===== src/rtl/lv_pwm_flt_mgr.sv =====
// PWM fault manager for a low-voltage gate driver path.
//
// Detects rising edges on the mismatch and dead-time error inputs. Each edge:
//   - sets a sticky status bit
//   - bumps a saturating event counter
// An enabled edge also forces the gate low and runs the fault FSM:
//   NORMAL -> FAULT (minimum hold) -> WAIT_CLR (software release) -> RECOVER
//   (wait for the PWM command to go low) -> NORMAL
//
// Ports:
//   i_clk, i_rst       clock, synchronous active-high reset
//   i_lv_pwm_mmerr     mismatch error level; a rising edge is one event
//   i_lv_pwm_dterr     dead-time error pulse
//   i_lv_pwm_raw       raw PWM gate command
//   i_int_en[1:0]      fault/interrupt enable (bit0 mmerr, bit1 dterr)
//   i_int_clr[1:0]     write-1-to-clear for o_int_sts
//   i_flt_rls          software fault release request
//   i_cnt_clr          clears both event counters
//   o_lv_pwm_gate      registered, fault-gated PWM command
//   o_int_sts[1:0]     sticky event status
//   o_int              |(o_int_sts & i_int_en)
//   o_mmerr_cnt        saturating mismatch event count
//   o_dterr_cnt        saturating dead-time event count
//   o_flt_state        0 NORMAL, 1 FAULT, 2 WAIT_CLR, 3 RECOVER
module lv_pwm_flt_mgr #(
  parameter int unsigned FLT_HOLD_NUM = 64,
  parameter int unsigned CNT_W        = 8
) (
  input  logic             i_clk,
  input  logic             i_rst,
  input  logic             i_lv_pwm_mmerr,
  input  logic             i_lv_pwm_dterr,
  input  logic             i_lv_pwm_raw,
  input  logic [1:0]       i_int_en,
  input  logic [1:0]       i_int_clr,
  input  logic             i_flt_rls,
  input  logic             i_cnt_clr,
  output logic             o_lv_pwm_gate,
  output logic [1:0]       o_int_sts,
  output logic             o_int,
  output logic [CNT_W-1:0] o_mmerr_cnt,
  output logic [CNT_W-1:0] o_dterr_cnt,
  output logic [1:0]       o_flt_state
);

  typedef enum logic [1:0] {
    StNormal  = 2'd0,
    StFault   = 2'd1,
    StWaitClr = 2'd2,
    StRecover = 2'd3
  } state_e;

  localparam logic [15:0] HoldLast = 16'(FLT_HOLD_NUM - 1);

  state_e           state_q, state_d;
  logic [15:0]      hold_q, hold_d;
  logic             mmerr_q, dterr_q;
  logic [1:0]       ev;
  logic             en_ev;
  logic [1:0]       sts_q, sts_d;
  logic [CNT_W-1:0] mm_cnt_q, mm_cnt_d;
  logic [CNT_W-1:0] dt_cnt_q, dt_cnt_d;
  logic             gate_q, gate_d;

  // Clear wins over the old count but not over a same-cycle event, which still counts as 1.
  function automatic logic [CNT_W-1:0] cnt_next(input logic [CNT_W-1:0] cnt,
                                                input logic             evt,
                                                input logic             clr);
    if (clr) begin
      cnt_next = CNT_W'(evt);
    end else if (evt && (cnt != {CNT_W{1'b1}})) begin
      cnt_next = cnt + CNT_W'(1);
    end else begin
      cnt_next = cnt;
    end
  endfunction

  // Rising-edge detection against the registered copies
  assign ev[0] = i_lv_pwm_mmerr & ~mmerr_q;
  assign ev[1] = i_lv_pwm_dterr & ~dterr_q;
  assign en_ev = |(ev & i_int_en);

  // An event overrides a same-cycle clear on its bit
  assign sts_d    = (sts_q & ~i_int_clr) | ev;
  assign mm_cnt_d = cnt_next(mm_cnt_q, ev[0], i_cnt_clr);
  assign dt_cnt_d = cnt_next(dt_cnt_q, ev[1], i_cnt_clr);

  // State register
  always_ff @(posedge i_clk) begin
    if (i_rst) begin
      state_q <= StNormal;
      hold_q  <= '0;
    end else begin
      state_q <= state_d;
      hold_q  <= hold_d;
    end
  end

  // Next-state logic. An enabled event restarts the hold from any state.
  always_comb begin
    state_d = state_q;
    hold_d  = hold_q;
    if (en_ev) begin
      state_d = StFault;
      hold_d  = '0;
    end else begin
      case (state_q)
        StNormal: state_d = StNormal;
        StFault: begin
          if (hold_q >= HoldLast) begin
            state_d = StWaitClr;
          end else begin
            hold_d = hold_q + 16'd1;
          end
        end
        // Release only counts while all status is clear; it is not latched.
        StWaitClr: begin
          if (i_flt_rls && (sts_q == 2'b00)) begin
            state_d = StRecover;
          end
        end
        // Return only on a low command so that no partial pulse escapes
        StRecover: begin
          if (!i_lv_pwm_raw) begin
            state_d = StNormal;
          end
        end
        default: state_d = StNormal;
      endcase
    end
  end

  // Output logic. Gate follows raw only from a NORMAL cycle with no enabled event,
  // so the first NORMAL cycle after RECOVER still presents 0.
  always_comb begin
    gate_d = 1'b0;
    if ((state_q == StNormal) && !en_ev) begin
      gate_d = i_lv_pwm_raw;
    end
  end

  always_ff @(posedge i_clk) begin
    if (i_rst) begin
      mmerr_q  <= 1'b0;
      dterr_q  <= 1'b0;
      sts_q    <= 2'b00;
      mm_cnt_q <= '0;
      dt_cnt_q <= '0;
      gate_q   <= 1'b0;
    end else begin
      mmerr_q  <= i_lv_pwm_mmerr;
      dterr_q  <= i_lv_pwm_dterr;
      sts_q    <= sts_d;
      mm_cnt_q <= mm_cnt_d;
      dt_cnt_q <= dt_cnt_d;
      gate_q   <= gate_d;
    end
  end

  assign o_lv_pwm_gate = gate_q;
  assign o_int_sts     = sts_q;
  assign o_int         = |(sts_q & i_int_en);
  assign o_mmerr_cnt   = mm_cnt_q;
  assign o_dterr_cnt   = dt_cnt_q;
  assign o_flt_state   = state_q;

endmodule

===== config.mk =====
export PLATFORM = ihp-sg13g2
export DESIGN_NAME = lv_pwm_flt_mgr
export DESIGN_NICKNAME = d
export VERILOG_FILES = /design/src/rtl/lv_pwm_flt_mgr.sv
export SDC_FILE = /design/constraint.sdc
export NUM_CORES = 1
export LEC_CHECK = 0
export ABC_AREA = 0
export BUFFER_PORTS_ARGS = -buffer_cell sg13g2_buf_2
export CORE_ASPECT_RATIO = 1.5
export CORE_MARGIN = 20
export CORE_UTILIZATION = 55
export DETAILED_ROUTE_END_ITERATION = 6
export PLACE_DENSITY = 0.78
export REMOVE_ABC_BUFFERS = 1
export SYNTH_ARGS = -nofsm -noshare
export SYNTH_HDL_FRONTEND = slang
export SYNTH_SLANG_ARGS = --single-unit

===== constraint.sdc =====
create_clock -name i_clk -period 1 [get_ports i_clk]
set_input_delay 0.05 -clock i_clk [delete_from_list [all_inputs] [get_ports i_clk]]
set_output_delay 0.05 -clock i_clk [all_outputs]
set_load 0.01 [all_outputs]

Yosys cells after proc, flatten, opt, wreduce, memory -nomap -nowiden:

Index checks and enable logic that the tools add are counted.
Widths: inputs -> output; s select.

* flip-flop bits (word level): 39
* bits of input ports: 11

* add/sub/neg operators: 3
* magnitude comparators: 1
* eq/ne operators: 11
* multiplexer cells: 9
* bitwise gates (word level): 11
* reductions and logical operators: 17

Operator list (number)
* $add 16x1->16 const B: 1
* $add 8x1->8 const B: 2
* $ge 16x6->1 const B: 1
* $ne 8x8->1 const B: 2
* $ne 3x3->1 const B: 3
* $pmux 2 s4: 1
* $reduce_or 2->1: 4
* $and 2x2->2: 3
* $mux 2: 3
* $ne 2x2->1 const B: 3
* $reduce_and 3->1: 2
* $mux 1: 5
* $eq 2x2->1 const B: 2
* $logic_and 1x1->1: 4
* $logic_not 2->1: 2
* $not 1->1: 4
* $reduce_bool 2->1: 2
* $reduce_or 3->1: 1
* $and 1x1->1: 2
* $eq 2x1->1 const B: 1
* $not 2->2: 1
* $or 2x2->2: 1
* $reduce_and 2->1: 1
* $logic_not 1->1: 1

Logic depth before layout (Yosys ltp):

Gate-level depths: netlist (run 1).

* word-level depth: 8
* gate-level depth with buffers: 5

Worst setup path before layout (run 1):

No wires, ideal clock.

* path kind: register to register
* from: register state_q[0] (netlist: o_flt_state[0])
* to: register hold_q[4]
* arrival: 0.802 ns
* path slack: 0.074 ns
* stages on the path, launching flop included: 6
* buffers on the path: 1
* period minus slack after synthesis: 0.926 ns
* path through: dfrbpq_1 > nor2b_1 > and4_1 > buf_8 > and4_1 > nor3_2

* longest elaborated chain between the ends: 2

Ends and longest elaborated chain
* start: declaration: RTL line 55 `state_e state_q, state_d;`
* start signal: assignment: RTL line 91 `state_q <= StNormal;`
* start signal: assignment: RTL line 94 `state_q <= state_d;`
* $eq 2x1->1: RTL line 107 `case (state_q)`
* $reduce_and 2->1 (no line)
* end signal: assignment: RTL line 95 `hold_q <= hold_d;`
* end: declaration: RTL line 56 `logic [15:0] hold_q, hold_d;`

No other way between the ends.
A chain may end at the register's enable or synchronous reset.

Final worst setup path (run 1):

* from: register state_q[1] (netlist: o_flt_state[1])
* to: register hold_q[4]

The elaborated chain is that of the path after synthesis.

==> summary by stage, run 1 <==
Run status
The run finished with clean final reports.

Yosys
The synthesized design contains 39 register bits. The distinct cell type count of the synthesized netlist is 27. By area the synthesized netlist is led by dfrbpq_1 57%, a21oi_1 5.2%, and2_1 4.3%. The register area share after synthesis is 0.5711. For this run, the number of Yosys warnings is 1.

The cell type with the highest aggregate area in the netlist is dfrbpq_1. The netlist area before placement is 0.003346 mm2. The cell count after synthesis came out at 183. The synthesized area per cell is 18.28 um2. The top cell type's share of synthesized area is 0.5711.

Clock tree
The clock slew seen by the registers of the worst setup and hold paths is 0.04 ns. After clock tree synthesis, the flow added hold-fix buffers numbering 0. The clock drives 39 sinks.

The clock reaches the later pin of the worst-skew pair after 0.22 ns. The clock passes through at most 2 buffers. TritonCTS built the clock tree. In this run the number of H-tree levels came out at 3. CTS placed an instance of buf_4 at the clock tree root. TritonCTS created 9 clock buffers.

Route
Wires add up to 5.655 mm. The number of vias in the routed layout is 1466. Dividing the detail-routed wire length by the instance count gives 20.49 um. In this run, the number of DRC markers left after iteration 0 of detailed routing was 95. After detailed routing, the number of vias per cell comes to 5.312. The DRC violation count after routing is 0.

The detailed-router iteration count before antenna repair is 4. The number of nets with antenna violations after detailed routing is 0. After detailed routing, the wire length on Metal2 is 3.212 mm.

After detailed routing, the Metal3 layer carries 2.320 mm of wire. The detailed-routed wire length on Metal4 is 123 um.

Place
The final weighted congestion in routability-driven placement is 0.5220. The post-placement worst setup slack is 0.001742 ns. Detailed placement finished with a half-perimeter wire length of 4.541 mm. The count of buffers added on input and output ports is 32.

Timing
The post-route minimum period is 0.9950 ns. In this run the tightest slew margin relative to its limit is 0.9169. Setup repair after global routing could not meet its margin everywhere. Based on the critical path, the design can be clocked at up to 1005 MHz. Setup violations remaining at the end of the flow were counted as 0.

The total count of max-transition violations in the final report is 0. After layout, the worst setup slack is 0.005020 ns. For the pin with the worst max-slew slack, the measured transition is 0.2084 ns. The number of hold violations in the final report was 0.

The final period utilization is 0.9950. Between clock sinks in the finished design, the worst skew comes to 0.002476 ns. The number of max-fanout violations in the final report is 0. The final-layout setup total negative slack is 0 ns.

Cells and area
The repair_antennas step left the layout with diodes totalling 0. The fill cell total of the finished layout is 280. The net count reported at finish is 288. The share of final-layout standard cells stronger than drive strength 1 is 0.2065. The synthesis-to-layout area growth is 24.35%.

Worst setup path
The number of cells traversed by the worst register-to-register path is 5. The setup check on the worst reg-to-reg path leaves a slack of 0.005 ns. In this run the critical register-to-register path is captured at hold_q[4]. The start-to-end type of the worst setup path is flip-flop to flip-flop. The largest fanout on the critical path is 4. The critical path starts at o_flt_state[1].

The arrival time at the worst endpoint is 1.10 ns. The launching point of the worst reg2reg path is o_flt_state[1]. The category of the worst setup path capture point is a flip-flop.

The critical path launch point type is a flip-flop. The critical path required time is 1.10 ns.

GRT
The initial antenna violation count was 0. The number of global-route vias before repair is 1488. In the global route stage, overall resource usage came out at 0.05965. The first global-routing pass estimated 9.014 mm of wire. The total global routing overflow is 0.

Entering global routing, the biggest net connects 9 pins.

Worst hold path
The endpoint with the worst hold slack is mmerr_q. The number of cells on the worst hold path is 2. The startpoint of the most critical hold path is i_lv_pwm_mmerr. The worst hold path belongs to the class input port to flip-flop.

Die
The placeable core region is 0.005748 mm2. The die height is 135.5 um. The x dimension of the die is 103.7 um. During I/O placement, the number of pins put on the boundary was 33. The number of rows created at floorplan is 24. The initial cell density of the core is 0.5821.

The floorplan die area is 0.01405 mm2. The design received a total of 0 well taps at floorplan.

Power and ir drop
The maximum resistive drop on vdd is 4.016 mV. The leakage component of the power is 115.8 nW. For this design the ratio of total power to cell area is 722.7 mW/mm2.

Run
The max-capacitance violation count is 0.
-- stage by stage --
| stage | total power, W | utilization | cell area, um2 | hold WS (ns) | std cells |
|---|---|---|---|---|---|
| 4_1_cts | 0.003006 | 0.7169 | 4121 | 0.003054 | 274 |
| 3_5_place_dp | 0.002343 | 0.6929 | 3983 | 0.2359 | 264 |
| 3_3_place_gp | 0.002341 | 0.6929 | 3983 | 0.2340 | 264 |
| 5_1_grt | 0.003099 | 0.7238 | 4160 | 0.000003358 | 276 |
| 6_report | 0.003007 | 0.7238 | 4160 | 0.004438 | 276 |
| 2_1_floorplan | 0.002266 | - | 3573 | 0.1027 | 217 |
-- cell usage after synthesis, drive strengths merged --
| library cell | number |
|---|---|
| or2 | 2 |
| nor2b | 9 |
| nand2 | 9 |
| inv | 10 |
| and4 | 8 |
| a21oi | 19 |
| a221oi | 3 |
| mux2 | 2 |
| a22oi | 2 |
| xnor2 | 3 |
| nor3 | 10 |
| dfrbpq | 39 |
| o21ai | 8 |
| nand4 | 4 |
| nand2b | 9 |
| nor2 | 11 |
| nor4 | 3 |
| and2 | 16 |
| tiehi | 1 |
| and3 | 4 |
| nand3 | 3 |
| buf | 4 |
| nand3b | 4 |
-- report_power, final --
part           total, W  switching [W]  internal, W
logic          0.000183       0.000103    0.0000795
clock network  0.000671       0.000338     0.000332
registers       0.00215      0.0000122      0.00214
-- cell families after synthesis --
logic type,after synthesis,synth area share
AO/OA/AOI/OAI,32,0.09271
buffers and inverters,14,0.03091
AND/OR/NAND/NOR,92,0.2793
flip-flops,39,0.5711
other,1,0.002169
XOR/XNOR,3,0.01302
multiplexers,2,0.01085
-- critical path, cell delays in order, from the launching register on --
cell      delay [ns]
dfrbpq_2        0.19
nor4_2          0.16
and4_2          0.24
buf_8           0.10
and4_1          0.16
nor3_2          0.03
-- worst max-delay path by stage --
stage,endpoint,slack (ns),cells past startpoint
after floorplan,hold_q[4],0.06,4
after global placement,o_flt_state[1],0.03,5
after detailed placement,o_flt_state[1],0.002,5
after CTS,o_flt_state[0],0.007,5
after global routing,hold_q[2],-0.02,5
final,hold_q[4],0.005,5
-- routing by layer --
metal | up-vias | track usage | part of all wire
Metal1 | 823 | - | -
Metal2 | 623 | 0.1636 | 0.57
Metal3 | 20 | 0.08643 | 0.41
Metal4 | 0 | 0 | 0.022
Metal5 | - | 0 | 0
-- state kept, by name, indices dropped and copies added, names as in the netlist --
name and count:
hold_q 16, dterr_q 1, o_int_sts 2, o_mmerr_cnt 8, o_dterr_cnt 8, o_lv_pwm_gate 1
mmerr_q 1, o_flt_state 2
-- final cells by class --
| cell class | count | area (um2) | area share |
|---|---|---|---|
| clock buffers | 9 | 130.6 | 0.03140 |
| repair buffers | 49 | 442.7 | 0.1064 |
| tie cells | 39 | 283.0 | 0.06803 |
| clock inverters | 1 | 5.443 | 0.001308 |
| flip-flops and latches | 39 | 1918 | 0.4610 |
| multi-input cells | 129 | 1326 | 0.3188 |
| inverters | 10 | 54.43 | 0.01308 |
-- timing repair --
item	in CTS	in global routing
pin swaps	0	3
endpoints found under the hold margin	0	0
gates cloned	0	0
setup buffers	0	2
gates resized for setup	1	5
setup endpoints to repair	2	7
-- placed cells by master, fill, tap and decap left out --
| cell | instances |
|---|---|
| tiehi | 39 |
| dfrbpq_1 | 35 |
| buf_2 | 35 |
| a21oi_1 | 19 |
| and2_1 | 16 |
| buf_1 | 12 |
| inv_1 | 11 |
| nor2_1 | 11 |
| buf_4 | 10 |
| nand2_1 | 9 |
| nand2b_1 | 9 |
| nor2b_1 | 8 |
| o21ai_1 | 8 |
| nor3_1 | 8 |
| and4_1 | 7 |
| nand4_1 | 4 |
| nand3b_1 | 4 |
| and3_1 | 4 |
| dfrbpq_2 | 4 |
| nor4_2 | 3 |
| nand3_1 | 3 |
| a221oi_1 | 3 |
| xnor2_1 | 3 |
| a22oi_1 | 2 |
| or2_1 | 2 |
| nor3_2 | 2 |
| mux2_1 | 2 |
| and4_2 | 1 |
| nor2b_2 | 1 |
| buf_8 | 1 |
No activity file was read; power rests on OpenSTA's default activity.
==> inputs of run 2 (changes only) <==
--- a/config.mk
+++ b/config.mk
@@ -11,6 +11,7 @@
 export CORE_MARGIN = 20
 export CORE_UTILIZATION = 55
 export DETAILED_ROUTE_END_ITERATION = 6
+export HOLD_SLACK_MARGIN = 0.1
 export PLACE_DENSITY = 0.78
 export REMOVE_ABC_BUFFERS = 1
 export SYNTH_ARGS = -nofsm -noshare
==> run 2 against run 1 <==
Net effect:
- critical path depth unchanged
- fmax up 0.19%
- largest power group unchanged
- global-route usage up 0.083 points
- power up 0.63%
- non-clock buffer count up 7
- utilization up 2.2 points
==> summary by stage, run 2 (synthesis gave the netlist of run 1 again) <==
Die
The placeable core region came to 0.005748 mm2 (unchanged). The number of rows created at floorplan came to 24 (unchanged). The floorplan die area is 0.01405 mm2 (unchanged).

The tapcell count is 0 (unchanged). The initial cell density of the core came to 0.5821 (unchanged). The number of top-level design ports is 33 (unchanged).

The die height is 135.5 um (unchanged). The x dimension of the die is 103.7 um (unchanged).

Cells and area
The fill cell total of the finished layout is 263 (was 280). The sequential cell area is 0.001920 mm2 (was 0.001918 mm2). The multi-input gate area in the final layout is 0.001328 mm2 (was 0.001326 mm2). The net count reported at finish came to 295 (was 288). The most frequent standard cell in the layout excluding fill and tap cells is tiehi (unchanged). The post-route cell area is 0.004287 mm2 (was 0.004160 mm2). Leading cell types in the layout, fill and taps excluded: 39 x tiehi, 36 x buf_2, 34 x dfrbpq_1 (was 39 x tiehi, 35 x dfrbpq_1, 35 x buf_2). The register containing the most flip-flops in the final layout is hold_q (unchanged). The number of flip-flops in the largest register is 16 (unchanged). The total inserted antenna cells was 0 (unchanged). The share of final-layout standard cells stronger than drive strength 1 is 0.2120 (was 0.2065). The number of cells in the finished layout apart from fillers is 283 (was 276). The synthesis-to-layout area growth was 28.15% (was 24.35%).

Timing
The final period utilization is 0.9931 (was 0.9950). The worst max-slew margin expressed relative to the limit is 0.9174 (was 0.9169). The number of hold violations in the final report is 0 (unchanged). The post-route clock skew came to 0.002617 ns (was 0.002476 ns). The post-route minimum period is 0.9931 ns (was 0.9950 ns). The measured slew at the worst slew-check pin is 0.2071 ns (was 0.2084 ns). The count of final setup violators is 0 (unchanged).

The highest clock rate was 1007 MHz (was 1005 MHz). The worst hold slack came to 0.1221 ns (was 0.004438 ns). Setup repair after global routing missed its margin: yes (unchanged). The number of max-fanout violations in the final report came to 0 (unchanged). The total count of max-transition violations in the final report is 0 (unchanged).

Run
The max-capacitance violation count is 0 (unchanged).

Place
The final weighted congestion in routability-driven placement came to 0.5220 (unchanged). The placed wire-length estimate was 4.541 mm (unchanged). The cell count after placement is 264 (unchanged). The area of placed instances was 0.003983 mm2 (unchanged).

The number of port buffers was 32 (unchanged).

Run status
Run status: complete, no violations (unchanged).

Route
The via density per instance was 5.293 (was 5.312). The average detailed-routed wire length per instance is 20.44 um (was 20.49 um). The detailed-router iteration count before antenna repair is 4 (unchanged). The total wirelength of the detailed-routed design is 5.784 mm (was 5.655 mm). The number of nets with antenna violations after detailed routing is 0 (unchanged). The first-iteration detailed-routing DRC count is 112 (was 95).

The DRC violation count after routing is 0 (unchanged). The number of vias in the routed layout came to 1498 (was 1466).

Power and ir drop
The ratio of total power to cell area is 705.7 mW/mm2 (was 722.7 mW/mm2). The power after layout is 0.003026 W (was 0.003007 W). The maximum resistive drop on vdd is 4.040 mV (was 4.016 mV). The leakage component of the power is 112.2 nW (was 115.8 nW).

Clock tree
The maximum number of buffers from clock root to sink is 2 (unchanged). The number of CTS-inserted buffers is 9 (unchanged). The deepest level of the CTS H-tree is 3 (unchanged). The clock slew seen by the registers of the worst setup and hold paths was 0.04 ns (about the same). The insertion delay of the later-clocked pin in the worst-skew pair is 0.22 ns (about the same). The number of sinks on the clock net is 39 (unchanged). The TritonCTS clock tree was built (unchanged).

The cell at the root of the clock tree is buf_4 (unchanged).

Worst setup path
The critical path launch point type is a flip-flop (unchanged). The number of cells traversed by the worst register-to-register path was 5 (unchanged). The start-to-end type of the worst setup path is flip-flop to flip-flop (unchanged). The category of the worst setup path capture point is a flip-flop (unchanged). The critical path required time is 1.11 ns (was 1.10 ns). The largest fanout on the critical path is 4 (unchanged).

The arrival time at the worst endpoint came to 1.10 ns (about the same).

GRT
The number of global-route vias before repair is 1525 (was 1488). The pin count of the biggest net entering global routing is 9 (unchanged). The overall global routing resource usage is 0.06048 (was 0.05965). The global-route wire length before repair is 9.172 mm (was 9.014 mm). The total global routing overflow came to 0 (unchanged). The initial antenna violation count is 0 (unchanged).

Worst hold path
The number of cells on the worst hold path was 3 (was 2). The class of the worst hold path is input port to flip-flop (unchanged).
-- run 2: worst max-delay path, cell delays in order, from the launching register on --
cell,delay (ns)
dfrbpq_2,0.19
nor4_2,0.15
and4_2,0.25
buf_8,0.10
and4_1,0.16
nor3_2,0.03
-- run 2: metrics by stage --
step | utilization | setup WS, ns | setup TNS [ns]
finish | 0.7459 | 0.006891 | 0
global route | 0.7459 | -0.01457 | -0.05378
CTS | 0.7396 | 0.006632 | 0
detailed placement | 0.6929 | 0.001742 | 0
global placement | 0.6929 | 0.03126 | 0
floorplan | - | 0.06283 | 0
-- run 2: final cells by class --
| cell class | instances | area share |
|---|---|---|
| inverters | 10 | 0.01270 |
| clock buffers | 9 | 0.03047 |
| tie cells | 39 | 0.06602 |
| repair buffers | 56 | 0.1320 |
| flip-flops and latches | 39 | 0.4477 |
| multi-input cells | 129 | 0.3098 |
| clock inverters | 1 | 0.001270 |
-- run 2: path summary, 6_finish.rpt --
check | start | slack (ns) | endpoint
setup / recovery | hold_q[12] | 0.007 | hold_q[4]
hold / removal | i_int_en[0] | 0.12 | o_flt_state[0]
setup reg to reg | hold_q[12] | 0.007 | hold_q[4]
hold reg to reg | hold_q[8] | 0.28 | hold_q[8]
-- run 2: metal layers --
layer   track usage  wire [um]
Metal3      0.08514       2346
Metal2       0.1694       3390
Metal4            0         46
Metal5            0          0
-- run 2: power by group --
| part | internal [W] | switching [W] | total, W |
|---|---|---|---|
| logic | 0.0000965 | 0.000107 | 0.000203 |
| registers | 0.00214 | 0.0000121 | 0.00215 |
| clock network | 0.000332 | 0.000337 | 0.000669 |
| total | 0.00257 | 0.000456 | 0.00303 |
-- run 2: timing repair --
| item | in CTS | in global routing |
|---|---|---|
| hold endpoints to repair | 11 | 0 |
| setup endpoints to repair | 2 | 21 |
| pin swaps | 0 | 5 |
| hold buffers | 8 | 0 |
| resized for setup | 1 | 10 |
| setup buffers | 0 | 2 |
==> inputs of run 3 (changes only) <==
--- a/config.mk
+++ b/config.mk
@@ -9,10 +9,10 @@
 export BUFFER_PORTS_ARGS = -buffer_cell sg13g2_buf_2
 export CORE_ASPECT_RATIO = 1.5
 export CORE_MARGIN = 20
-export CORE_UTILIZATION = 55
+export CORE_UTILIZATION = 30
 export DETAILED_ROUTE_END_ITERATION = 6
 export HOLD_SLACK_MARGIN = 0.1
-export PLACE_DENSITY = 0.78
+export PLACE_DENSITY = 0.46
 export REMOVE_ABC_BUFFERS = 1
 export SYNTH_ARGS = -nofsm -noshare
 export SYNTH_HDL_FRONTEND = slang
==> run 3 against run 2 <==
Net effect:
- design area grew 2.3%
- clock skew grew 0.0026 ns
- final cell count grew 4.2%
- fmax grew 1.6%
- sequential power is essentially flat
- routed wire length grew 6.8%
- combinational power grew 4%
- power grew 0.67%
- sequential cell count is the same
- critical path type unchanged
- largest power group unchanged
==> summary by stage, run 3 (synthesis gave the netlist of run 1 again) <==
Die
The number of rows created at floorplan is 33 (was 24). The initial cell density of the core was 0.3122 (was 0.5821). The placeable core region came to 0.01072 mm2 (was 0.005748 mm2).

The x dimension of the die is 126.2 um (was 103.7 um). The number of top-level design ports is 33 (unchanged). The floorplan die area is 0.02137 mm2 (was 0.01405 mm2). The die height is 169.3 um (was 135.5 um). The tapcell count came to 0 (unchanged).

Worst hold path
The startpoint of the most critical hold path was i_int_en[1] (was i_int_en[0]). The class of the worst hold path is input port to flip-flop (unchanged).

Route
The average detailed-routed wire length per instance is 20.94 um (was 20.44 um). The number of nets with antenna violations after detailed routing was 0 (unchanged). The number of vias in the routed layout is 1555 (was 1498).

The first-iteration detailed-routing DRC count was 66 (was 112). The detailed-router iteration count before antenna repair was 4 (unchanged). The total wirelength of the detailed-routed design is 6.176 mm (was 5.784 mm).

The via density per instance is 5.271 (was 5.293). The DRC violation count after routing came to 0 (unchanged).

Worst setup path
The worst reg-to-reg setup slack was 0.02 ns (was 0.007 ns). The longest individual stage delay on the worst path is 0.24 ns (was 0.25 ns). The beginning of the critical path is hold_q[9] (was hold_q[12]). The reg-to-reg critical path endpoint was hold_q[3] (was hold_q[4]). The largest fanout on the critical path is 6 (was 4). The start-to-end type of the worst setup path is flip-flop to flip-flop (unchanged).

The end point of the critical path is hold_q[3] (was hold_q[4]). The critical path launch point type is a flip-flop (unchanged). The category of the worst setup path capture point was a flip-flop (unchanged).

The critical path required time is 1.10 ns (was 1.11 ns). The number of cells traversed by the worst register-to-register path is 5 (unchanged). Critical-path cell list: nor4_2 -> and4_2 -> buf_2 -> a21oi_1 -> nor3_1 (was nor4_2 -> and4_2 -> buf_8 -> and4_1 -> nor3_2).

The arrival time at the worst endpoint came to 1.08 ns (was 1.10 ns). The launching point of the worst reg2reg path is hold_q[9] (was hold_q[12]). The cell type of the slowest stage on the worst timing path is and4_2 (unchanged).

Cells and area
The net count reported at finish was 307 (was 295). The register containing the most flip-flops in the final layout was hold_q (unchanged). Leading cell types in the layout, fill and taps excluded: 39 x tiehi, 38 x dfrbpq_1, 36 x buf_2 (was 39 x tiehi, 36 x buf_2, 34 x dfrbpq_1).

The number of flip-flops in the largest register came to 16 (unchanged). The most frequent standard cell in the layout excluding fill and tap cells is tiehi (unchanged). The fill cell total of the finished layout is 694 (was 263). The synthesis-to-layout area growth came to 31.13% (was 28.15%). The share of final-layout standard cells stronger than drive strength 1 was 0.2000 (was 0.2120).

The total inserted antenna cells is 0 (unchanged). The post-route cell area is 0.004387 mm2 (was 0.004287 mm2). The multi-input gate area in the final layout is 0.001346 mm2 (was 0.001328 mm2). The sequential cell area came to 0.001912 mm2 (was 0.001920 mm2).

Timing
The highest clock rate came to 1023 MHz (was 1007 MHz). The post-route clock skew is 0.005250 ns (was 0.002617 ns). The worst hold slack is 0.1239 ns (was 0.1221 ns). The worst max-slew margin expressed relative to the limit came to 0.9309 (was 0.9174). The number of hold violations in the final report is 0 (unchanged). The final period utilization is 0.9777 (was 0.9931). The final-layout setup total negative slack is 0 ns (unchanged).

The setup slack after layout is 0.02229 ns (was 0.006891 ns). The post-route minimum period came to 0.9777 ns (was 0.9931 ns). The measured slew at the worst slew-check pin is 0.1732 ns (was 0.2071 ns). The total count of max-transition violations in the final report is 0 (unchanged). The number of max-fanout violations in the final report was 0 (unchanged).

The count of final setup violators is 0 (unchanged). Setup repair after global routing missed its margin: yes (unchanged).

Clock tree
The number of sinks on the clock net is 39 (unchanged). The cell at the root of the clock tree is buf_4 (unchanged). The TritonCTS clock tree is built (unchanged). The number of CTS-inserted buffers was 9 (unchanged). The deepest level of the CTS H-tree was 3 (unchanged). The maximum number of buffers from clock root to sink came to 2 (unchanged). The insertion delay of the later-clocked pin in the worst-skew pair is 0.23 ns (was 0.22 ns). The clock slew seen by the registers of the worst setup and hold paths came to 0.04 ns (about the same).

GRT
The number of global-route vias before repair is 1582 (was 1525). The global-route wire length before repair was 9.489 mm (was 9.172 mm). The total global routing overflow is 0 (unchanged). The pin count of the biggest net entering global routing is 9 (unchanged). The overall global routing resource usage was 0.04177 (was 0.06048).

The initial antenna violation count was 0 (unchanged).

Run
The max-capacitance violation count came to 0 (unchanged).

Power and ir drop
The ratio of total power to cell area is 694.2 mW/mm2 (was 705.7 mW/mm2). The maximum resistive drop on vdd is 4.269 mV (was 4.040 mV). The leakage component of the power is 408.4 nW (was 112.2 nW).

Place
The final weighted congestion in routability-driven placement came to 0.5239 (was 0.5220). The number of port buffers is 32 (unchanged). The placed wire-length estimate is 4.905 mm (was 4.541 mm). The post-placement worst setup slack is -0.02423 ns (was 0.001742 ns). The area of placed instances came to 0.004041 mm2 (was 0.003983 mm2).

Run status
Run status: complete, no violations (unchanged).
## run 3: how the worst min path moves through the flow
stage | end | slack, ns | cells after the start
2_1_floorplan | o_flt_state[0] | 0.10 | 1
3_3_place_gp | dterr_q | 0.23 | 2
3_5_place_dp | o_lv_pwm_gate | 0.23 | 3
4_1_cts | o_flt_state[0] | 0.12 | 4
5_1_grt | o_flt_state[0] | 0.14 | 4
6_report | o_flt_state[0] | 0.12 | 4
## run 3: power breakdown
group / switching (W) / total [W] / internal (W)
clock: 0.000350 / 0.000683 / 0.000333
sequential: 0.0000117 / 0.00215 / 0.00214
combinational: 0.000110 / 0.000212 / 0.000102
total: 0.000472 / 0.00305 / 0.00257
## run 3: timing repair
item                       4_1_cts  5_1_grt
setup endpoints to repair        5       17
hold buffers                     8        0
hold endpoints to repair        11        0
setup buffers                    4        2
gates resized for setup          5        3
pin swaps                        4        3
## run 3: final cells by class
type,instances,share of cell area
Inverter,10,0.01241
Sequential cell,39,0.4359
Clock inverter,1,0.001241
Tie cell,39,0.06452
Multi-Input combinational cell,129,0.3069
Timing Repair Buffer,68,0.1493
Clock buffer,9,0.02978
## run 3: per-stage QoR
stage                     total power, W  instances  utilization
after floorplan                 0.002266        217            -
after global routing            0.003158        295       0.4093
after global placement          0.002355        271       0.3770
after CTS                       0.003072        293       0.4060
final                           0.003046        295       0.4093
after detailed placement        0.002354        271       0.3770
## run 3: critical path: cells and delay by family (launching register included)
family	cells	cell delay [ns]
and+or+nand+nor	3	0.49
DFF	1	0.18
AOI/OAI and AO/OA	1	0.06
buffers and inverters	1	0.11
## run 3: routing by layer
metal	global-route usage	part of all wire	wire length, um
Metal5	0	0	0
Metal4	0	0.0023	14
Metal2	0.1067	0.55	3408
Metal3	0.06540	0.45	2754
